<file path="config.mk">
export PLATFORM = asap7
export DESIGN_NAME = register_file_2r1w
export DESIGN_NICKNAME = d
export VERILOG_FILES = /design/src/rtl/register_file_2r1w.sv
export SDC_FILE = /design/constraint.sdc
export NUM_CORES = 1
export LEC_CHECK = 0
export BUFFER_PORTS_ARGS = -buffer_cell BUFx3_ASAP7_75t_R
export CORE_MARGIN = 1
export CORE_UTILIZATION = 55
export CORNER = WC
export DETAILED_ROUTE_END_ITERATION = 8
export PLACE_DENSITY = 0.76
export SLEW_MARGIN = 15
export SYNTH_ARGS = -nofsm -noshare
export SYNTH_HDL_FRONTEND = slang
export SYNTH_SLANG_ARGS = --single-unit
</file>
<file path="constraint.sdc">
# times in ps, capacitances in fF
create_clock -name Clk -period 490 [get_ports Clk]
set_input_delay 24.5 -clock Clk [delete_from_list [all_inputs] [get_ports Clk]]
set_output_delay 24.5 -clock Clk [all_outputs]
set_load 10 [all_outputs]
</file>
<file path="src/rtl/register_file_2r1w.sv">
// Two-read/one-write register file with registered read ports, write-to-read
// bypass, optional hard-wired zero entry and a sequential clear engine.
module register_file_2r1w #(
  parameter int unsigned WIDTH    = 8,
  parameter int unsigned DEPTH    = 8,
  parameter int unsigned ZERO_REG = 1
) (
  input  logic                                            Clk,
  input  logic                                            Reset_N,
  input  logic                                            WriteEn,
  input  logic [(($clog2(DEPTH) < 1) ? 1 : $clog2(DEPTH))-1:0] WriteAddr,
  input  logic [WIDTH-1:0]                                WriteData,
  input  logic                                            ReadEnA,
  input  logic                                            ReadEnB,
  input  logic [(($clog2(DEPTH) < 1) ? 1 : $clog2(DEPTH))-1:0] ReadAddrA,
  input  logic [(($clog2(DEPTH) < 1) ? 1 : $clog2(DEPTH))-1:0] ReadAddrB,
  output logic [WIDTH-1:0]                                OutA,
  output logic [WIDTH-1:0]                                OutB,
  input  logic                                            Clear,
  output logic                                            Busy,
  output logic                                            ClearDone
);

  localparam int unsigned AW = ($clog2(DEPTH) < 1) ? 1 : $clog2(DEPTH);

  typedef enum logic [1:0] {
    IDLE  = 2'd0,
    CLEAR = 2'd1,
    DONE  = 2'd2
  } state_t;

  state_t           state;
  logic [AW-1:0]    ptr;
  logic [WIDTH-1:0] mem [DEPTH];

  logic             wr_ok_c;
  logic [WIDTH-1:0] rd_a_c;
  logic [WIDTH-1:0] rd_b_c;

  // A write commits only outside the clear sweep, in range, and not to a hard-wired zero entry
  assign wr_ok_c = WriteEn && !Busy && (32'(WriteAddr) < DEPTH)
                   && !((ZERO_REG != 0) && (WriteAddr == '0));

  always_comb begin
    rd_a_c = '0;
    if ((32'(ReadAddrA) < DEPTH) && !((ZERO_REG != 0) && (ReadAddrA == '0))) begin
      if (wr_ok_c && (WriteAddr == ReadAddrA)) begin
        rd_a_c = WriteData;
      end else begin
        rd_a_c = mem[ReadAddrA];
      end
    end
  end

  always_comb begin
    rd_b_c = '0;
    if ((32'(ReadAddrB) < DEPTH) && !((ZERO_REG != 0) && (ReadAddrB == '0))) begin
      if (wr_ok_c && (WriteAddr == ReadAddrB)) begin
        rd_b_c = WriteData;
      end else begin
        rd_b_c = mem[ReadAddrB];
      end
    end
  end

  // Storage: the clear sweep and host writes are mutually exclusive via Busy
  always_ff @(posedge Clk or negedge Reset_N) begin
    if (!Reset_N) begin
      for (int unsigned i = 0; i < DEPTH; i++) begin
        mem[i] <= '0;
      end
    end else if (state == CLEAR) begin
      mem[ptr] <= '0;
    end else if (wr_ok_c) begin
      mem[WriteAddr] <= WriteData;
    end
  end

  always_ff @(posedge Clk or negedge Reset_N) begin
    if (!Reset_N) begin
      OutA <= '0;
      OutB <= '0;
    end else begin
      if (ReadEnA) OutA <= rd_a_c;
      if (ReadEnB) OutB <= rd_b_c;
    end
  end

  // Clear sequencer: one entry per cycle, then a single-cycle completion pulse
  always_ff @(posedge Clk or negedge Reset_N) begin
    if (!Reset_N) begin
      state     <= IDLE;
      ptr       <= '0;
      Busy      <= 1'b0;
      ClearDone <= 1'b0;
    end else begin
      case (state)
        IDLE: begin
          if (Clear) begin
            state <= CLEAR;
            ptr   <= '0;
            Busy  <= 1'b1;
          end
        end
        CLEAR: begin
          if (ptr == AW'(DEPTH - 1)) begin
            state     <= DONE;
            Busy      <= 1'b0;
            ClearDone <= 1'b1;
          end else begin
            ptr <= ptr + AW'(1);
          end
        end
        DONE: begin
          state     <= IDLE;
          ClearDone <= 1'b0;
        end
        default: begin
          state     <= IDLE;
          Busy      <= 1'b0;
          ClearDone <= 1'b0;
        end
      endcase
    end
  end

endmodule

</file>
==> flow_summary.ini, run 1 <==
[outcome]
outcome = complete, no violations

[setup_path]
cp_max_fo = 9
worst_setup_path_end_kind = flip-flop
crit_chain = INVx1, OA211x2, AND3x1, NOR2x2, AO22x2
path_class = reg2reg
max_stage_delay_ps = 139
crit_path_start_kind = flip-flop
reg2reg_to = mem[1]
critPathSlowestCell = DFFASRHQNx1
reg2reg_slack_ps = 68
cp.arrival_ps = 511
cpLargestDelayFamily = flip-flops
r2r_cells = 5
r2r-start = state[1]
critical_path_buf_inv_count = 1
cp.required_ps = 580

[cells_and_area]
nFillCells = 697
area_delta_synth_final_pct = 14.6
final_util = 0.645
multi_input_area_sq_um = 35.8
final_layout_size_suffix_gt1_frac = 0.336
nets = 708
regArea_sq_um = 33.0
antenna_cells = 0

[grt]
grt_pass1_vias = 5027
grt_pass1_wl_mm = 2.75
grt-ovfl-total = 0
grt_max_degree = 50
grt_usage = 0.116

[floorplanning]
ios = 41
design.die.area_sq_um = 191
fp.dieH_um = 13.8
core_area_sq_um = 137
die_w_um = 13.8
initial_core_util = 0.563
rows = 43

[synth]
synth_most_common_cell = INVx1
synth_area_leader_cell = DFFASRHQNx1
async_reset_ff_frac = 1.00
synth_ff_type = DFFASRHQNx1
ys_seq_elements = 87
synthCells = 541
synth.avg_cell_area_sq_um = 0.142
synth.top_cells.by_area = DFFASRHQNx1, OA211x2, NAND2x1
synth_seq_area_share = 0.429
netlist_area_sq_um = 76.9
ys_top_cells_by_count = INVx1, DFFASRHQNx1, OA211x2, NAND2x1, OR3x1
synth_top_area_share = 0.429
ys_types = 33
yosys_warnings = 1

[routing]
drtIter0Drc = 197
ant_nets = 0
wl_per_cell_um = 2.32
wl_mm = 1.80
drt-vias-per-instance = 7.45
dr.pass1.iters = 4
drcViolationCount = 0
vias = 5779

[power_and_ir_drop]
p_leak_nw = 818
ir_worst_vdd_mv = 2.67
power_density_mw_per_mm2 = 5890

[cts]
cts_sinks = 87
cts_buffers = 9
cts_tree = built
clock-root-buffer = BUFx4
clock_path_buffers = 2
clkTransAtPathRegs_ps = 38
htreeDepth = 3
post-cts-setup-buffers = 0
insertion_delay_ps = 96

[min_path]
worstHoldStart = Clear
min_path_type = in2reg
min_to = ptr[0]
worstHoldPathCells = 4

[sta]
fin_setup_tns_ps = 0
clock-skew-final_ps = 7.60
rsz0062_at_grt = false
fin_crit_sh = 0.861
finalMaxSlewViolations = 0
finalHoldViolCount = 0
min_period_ps = 422
max_freq_mhz = 2370
tightest_slew_ps = 150
finalSetupViolations = 0
max_slew_margin = 0.531

[placement]
place_hpwl_mm = 1.25
gp_congestion = 0.554
port_buffers = 40

[run]
maxCapViolations = 0
state kept, by name, indices dropped and copies added, names as in the netlist:
register	count
mem	64
OutB	8
state	2
Busy	1
OutA	8
ptr	3
ClearDone	1
cells by family (layout without fill, tap and decap cells):
group                  after synthesis  after routing  synth area share
AO/OA/AOI/OAI                      154            154             0.256
XOR/XNOR                             6              6            0.0125
buffers and inverters              135            198             0.104
flip-flops                          87             87             0.429
other                                1             87          0.000569
AND/OR/NAND/NOR                    158            158             0.198
final cells by class:
cell class,count,share of cell area
clock buffer,14,0.0192
clock inverter,2,0.00165
inverter,100,0.0496
multi-input combinational,318,0.407
sequential,87,0.374
tap,86,0.0285
tie,87,0.0432
timing repair buffer,82,0.0769
worst reg2reg max path: stages, from the launching register on:
cell	delay, ps
DFFASRHQNx1	139
INVx1	41
OA211x2	55
AND3x1	82
NOR2x2	50
AO22x2	51
through the flow:
stage / setup slack [ps] / hold slack [ps] / instance area, sq um / total power [W] / instances
after floorplan: 98.7 / -3.75 / 80.6 / 0.000381 / 627
after global placement: 86.2 / 62.7 / 83.9 / 0.000409 / 729
after detailed placement: 75.2 / 63.9 / 83.9 / 0.000412 / 729
after CTS: 70.1 / 0.895 / 88.1 / 0.000518 / 776
after global routing: 48.9 / 0.450 / 88.1 / 0.000536 / 776
final: 68.3 / 4.97 / 88.1 / 0.000519 / 776
metal layers:
layer | GRT usage | vias up | wire length, um
M3 | 0.220 | 493 | 853
M1 | - | 2080 | -
M2 | 0.284 | 3156 | 650
M4 | 0.0266 | 50 | 233
M6 | 0 | 0 | 0
M5 | 0.0419 | 0 | 66
M7 | 0 | - | 0
repair_timing:
item | in CTS | in global routing
endpoints found under the hold margin | 114 | 0
hold buffers | 31 | 0
endpoints found under the setup margin | 0 | 0
power breakdown:
group          internal, W  total [W]  switching (W)
Clock            0.0000501   0.000104      0.0000537
Combinational    0.0000920   0.000217       0.000125
Sequential        0.000169   0.000198      0.0000289
worst max path at each step:
| stage | start | endpoint | slack [ps] | cells past startpoint |
|---|---|---|---|---|
| 2_1_floorplan | ptr[0] | ptr[1] | 99 | 7 |
| 3_3_place_gp | state[1] | mem[0] | 86 | 5 |
| 3_5_place_dp | state[1] | mem[2] | 75 | 5 |
| 4_1_cts | state[1] | mem[1] | 70 | 5 |
| 5_1_grt | state[1] | mem[3] | 49 | 5 |
| 6_report | state[1] | mem[1] | 68 | 5 |
cells in the final DEF (no fill, tap or decap), types with 2 or more instances in the layout:
cell / instances
AO21x1: 5
BUFx6f: 2
XNOR2x2: 6
AND4x2: 4
AND3x1: 17
INVx1: 100
AO22x2: 33
BUFx2: 39
AO221x1: 12
AND2x2: 6
OA21x2: 3
OR3x1: 34
NOR2x2: 2
BUFx8: 4
DFFASRHQNx1: 87
OAI21x1: 3
AO31x2: 2
INVx3: 2
NOR2x1: 18
OR2x2: 3
AO22x1: 25
NAND2x1: 65
AO32x1: 3
BUFx4: 10
AND5x2: 5
TIEHIx1: 87
OA211x2: 66
BUFx3: 40
(Power assumes the default switching activity.)
==> run 2: changes to the inputs <==
--- a/config.mk
+++ b/config.mk
@@ -5,7 +5,7 @@
 export SDC_FILE = /design/constraint.sdc
 export NUM_CORES = 1
 export LEC_CHECK = 0
-export BUFFER_PORTS_ARGS = -buffer_cell BUFx3_ASAP7_75t_R
+export BUFFER_PORTS_ARGS = -buffer_cell BUFx2_ASAP7_75t_R
 export CORE_MARGIN = 1
 export CORE_UTILIZATION = 55
 export CORNER = WC
==> constraint.sdc (replaced) <==
# times in ps, capacitances in fF
create_clock -name Clk -period 490 [get_ports Clk]
set_input_delay 24.5 -clock Clk [delete_from_list [all_inputs] [get_ports Clk]]
set_output_delay 24.5 -clock Clk [all_outputs]
set_load 1 [all_outputs]
==> flow_summary.ini, run 2 (synthesis results as in run 1) <==
[cts]
cts_tree = built
cts_sinks = 87
post-cts-setup-buffers = 0
clock-root-buffer = BUFx4
hold_buffers = 15
cts_buffers = 9
clkTransAtPathRegs_ps = 41
clock_path_buffers = 2
insertion_delay_ps = 95
htreeDepth = 3

[cells_and_area]
nets = 694
final_layout_size_suffix_gt1_frac = 0.322
area_delta_synth_final_pct = 12.4
largest-register = mem
largest_reg_flops = 64
final_cell_mix = INVx1, DFFASRHQNx1, TIEHIx1
final_common_cell = INVx1
antenna_cells = 0
stdcell_count = 762
final_util = 0.632
largestRegisters = mem (64), OutA (8), OutB (8)
nFillCells = 771

[routing]
wl_mm = 1.72
drt-vias-per-instance = 7.41
drtIter0Drc = 189
wl_per_cell_um = 2.25
drcViolationCount = 0
vias = 5648
dr.pass1.iters = 4
ant_nets = 0

[placement]
port_buffers = 40
dpl.cell_count = 730
gp_congestion = 0.564
place_hpwl_mm = 1.26

[grt]
grt-ovfl-total = 0
grt_pass1_wl_mm = 2.65
grt_max_degree = 46
grt_pass1_vias = 4850
grt_usage = 0.111

[sta]
finalHoldViolCount = 2
fin_setup_tns_ps = 0
whs_ps = -2.25
max_slew_margin = 0.565
min_period_ps = 424
fin_crit_sh = 0.864
clock-skew-final_ps = 6.55
max_freq_mhz = 2360
rsz0062_at_grt = false
tightest_slew_ps = 139
finalSetupViolations = 0
finalMaxSlewViolations = 0

[outcome]
outcome = finished with violations
violations = negative hold slack

[floorplanning]
rows = 43
design.die.area_sq_um = 191
initial_core_util = 0.563
fp.dieH_um = 13.8
die_w_um = 13.8
ios = 41
core_area_sq_um = 137

[power_and_ir_drop]
switching_share = 0.380
seqPwrFrac = 0.411
ir_worst_vdd_mv = 2.96
p_sw_w = 0.000183
power_frac_clock = 0.205
power_density_mw_per_mm2 = 5590
p_leak_nw = 782
p_comb_frac = 0.384
design_power_total_w = 0.000483
internal-power_w = 0.000299

[setup_path]
cp.required_ps = 580
path_class = reg2reg
crit_path_start_kind = flip-flop
worst_setup_path_end_kind = flip-flop
cp_max_fo = 9
cp.arrival_ps = 513

[run]
maxCapViolations = 0

[min_path]
min_path_type = in2async
run 2: cell types whose count changed in the layout (fill, tap and decap cells not counted), sizes merged:
cell / before / now
BUF: 96 / 80
INV: 102 / 104
run 2: area by class of cell:
class                      count  area, sq um  share of cell area
sequential                    87         33.0               0.382
inverter                     100         4.37              0.0506
tie                           87         3.81              0.0440
tap                           86         2.51              0.0290
multi-input combinational    318         35.8               0.415
clock buffer                  12         1.37              0.0159
clock inverter                 4        0.335             0.00388
timing repair buffer          68         5.21              0.0602
run 2: final timing paths:
path / cells after the start / startpoint / endpoint / slack (ps)
setup / recovery: 5 / state[1] / mem[3] / 66
hold / removal: 4 / Reset_N / mem[59] / -2
setup reg to reg: 5 / state[1] / mem[3] / 66
hold reg to reg: 1 / mem[58] / mem[58] / 88
max in group asynchronous: 4 / Reset_N / mem[19] / 432
min in group Clk: 4 / Clear / ptr[0] / 8
run 2: through the flow:
stage               setup slack [ps]  hold WS (ps)  cell area, sq um
CTS                             70.5          4.35              86.3
global placement                86.1          64.4              83.5
finish                          66.4         -2.25              86.4
floorplan                       98.7         -3.75              80.6
detailed placement              76.8          64.7              83.5
global route                    50.7          2.09              86.4
run 2: worst max-delay path, cell delays in order (launching register included):
cell and delay [ps]:
DFFASRHQNx1 138, INVx1 42, OA211x2 55, AND3x1 82
NOR2x2 49, AO22x2 51
run 2: layer usage:
| metal | global-route usage | wire length (um) |
|---|---|---|
| M7 | 0 | 0 |
| M6 | 0 | 0 |
| M5 | 0.0277 | 39 |
| M4 | 0.0287 | 253 |
| M3 | 0.212 | 821 |
| M2 | 0.275 | 602 |
run 2: power groups by stage:
stage	clock network (W)	registers, W	logic, W
floorplan	0	0.000196	0.000160
global placement	0	0.000201	0.000179
detailed placement	0	0.000202	0.000182
CTS	0.0000995	0.000198	0.000184
global route	0.000105	0.000201	0.000195
finish	0.0000989	0.000198	0.000186
==> run 3: changes to the inputs <==
--- a/config.mk
+++ b/config.mk
@@ -7,10 +7,10 @@
 export LEC_CHECK = 0
 export BUFFER_PORTS_ARGS = -buffer_cell BUFx2_ASAP7_75t_R
 export CORE_MARGIN = 1
-export CORE_UTILIZATION = 55
+export CORE_UTILIZATION = 50
 export CORNER = WC
 export DETAILED_ROUTE_END_ITERATION = 8
-export PLACE_DENSITY = 0.76
+export PLACE_DENSITY = 0.7
 export SLEW_MARGIN = 15
 export SYNTH_ARGS = -nofsm -noshare
 export SYNTH_HDL_FRONTEND = slang
==> flow_summary.ini, run 3 (synthesis results as in run 1) <==
[sta]
finalHoldViolCount = 0
clock-skew-final_ps = 6.40
fin_crit_sh = 0.892
fin_setup_tns_ps = 0
finalMaxSlewViolations = 0
setup_slack_ps = 53.0
finalSetupViolations = 0
min_period_ps = 437
max_slew_margin = 0.571
max_freq_mhz = 2290
tightest_slew_ps = 137
rsz0062_at_grt = false

[routing]
drcViolationCount = 0
wl_mm = 1.75
ant_nets = 0
vias = 5656
m2_length_um = 628
wl_per_cell_um = 2.27
dr_wl_m4_um = 202
drt-vias-per-instance = 7.36
dr.pass1.iters = 4
dr.max_layer_used = M5
drtIter0Drc = 188
m3_length_um = 869

[cells_and_area]
antenna_cells = 0
final_cell_mix = INVx1, DFFASRHQNx1, TIEHIx1
largest_reg_flops = 64
largest-register = mem
nets = 697
area_delta_synth_final_pct = 13.2
final_common_cell = INVx1
final_layout_size_suffix_gt1_frac = 0.325
postLayoutCellArea_sq_um = 87.0
largestRegisters = mem (64), OutA (8), OutB (8)

[floorplanning]
initial_core_util = 0.512
fp.dieH_um = 14.4
design.die.area_sq_um = 207
ios = 41
die_w_um = 14.4
rows = 45
core_area_sq_um = 150

[power_and_ir_drop]
ir_worst_vdd_mv = 2.01
power_density_mw_per_mm2 = 5670
design_power_total_w = 0.000493
p_leak_nw = 791

[grt]
grt_max_degree = 45
grt-ovfl-total = 0
grt_pass1_wl_mm = 2.67
grt_usage = 0.103
grt_pass1_vias = 4974

[outcome]
outcome = complete, no violations

[setup_path]
cp_max_fo = 9
critical_path_buf_inv_count = 1
worst-path-stages = 5
path_class = reg2reg
critPathSlowestCell = DFFASRHQNx1
cp.required_ps = 583
crit_chain = INVx1, OA211x2, AND3x1, NOR2x2, AO22x2
crit_path_start_kind = flip-flop
r2r_cells = 5
cp.arrival_ps = 530
worst_setup_path_end_kind = flip-flop
cpLargestDelayFamily = flip-flops
max_stage_delay_ps = 141

[cts]
cts_buffers = 9
hold_buffers = 15
clock-root-buffer = BUFx4
insertion_delay_ps = 97
clkTransAtPathRegs_ps = 42
htreeDepth = 3
clock_path_buffers = 2
cts_tree = built
post-cts-setup-buffers = 0
cts_sinks = 87

[min_path]
min_path_type = in2reg
worstHoldPathCells = 3

[placement]
preCtsSetupSlack_ps = 61.7
gp_congestion = 0.563
place_hpwl_mm = 1.28
dpl_cell_area_sq_um = 83.6
port_buffers = 40

[run]
maxCapViolations = 0
run 3: through the flow:
step,std cells,hold WS (ps),util
after global routing,769,0.294,0.579
after detailed placement,734,64.4,0.556
after floorplan,627,-3.75,-
final,769,7.21,0.579
after CTS,765,1.29,0.577
after global placement,734,63.7,0.556
run 3: per-layer routing:
metal  track usage  vias up
M1               -     2058
M2           0.243     3154
M3           0.211      412
M4          0.0178       32
M5          0.0308        0
M6               0        0
M7               0        -
run 3: power by group:
part / internal [W] / switching [W] / leakage [nW]
registers: 0.000169 / 0.0000277 / 170
logic: 0.0000874 / 0.0000987 / 587
clock network: 0.0000501 / 0.0000600 / 34.7
total: 0.000306 / 0.000186 / 791
run 3: final timing paths:
kind,startpoint,to,slack (ps)
worst min register to register,mem[56],mem[56],88
worst max-delay path,state[1],mem[2],53
max in group asynchronous,Reset_N,mem[24],401
worst max register to register,state[1],mem[2],53
worst min-delay path,WriteData[0],mem[0],7
min in group asynchronous,Reset_N,mem[47],19
run 3: cell type report:
class,instances,area [sq um]
Sequential cell,87,33.0
Clock inverter,4,0.408
Tap cell,90,2.62
Clock buffer,12,1.53
Inverter,100,4.37
Multi-Input combinational cell,318,35.8
Tie cell,87,3.81
Timing Repair Buffer,71,5.45
Fill cell,787,63.2
run 3: worst min-delay path, stage by stage:
cell    delay (ps)
BUFx2           23
BUFx2           44
AO22x2          40
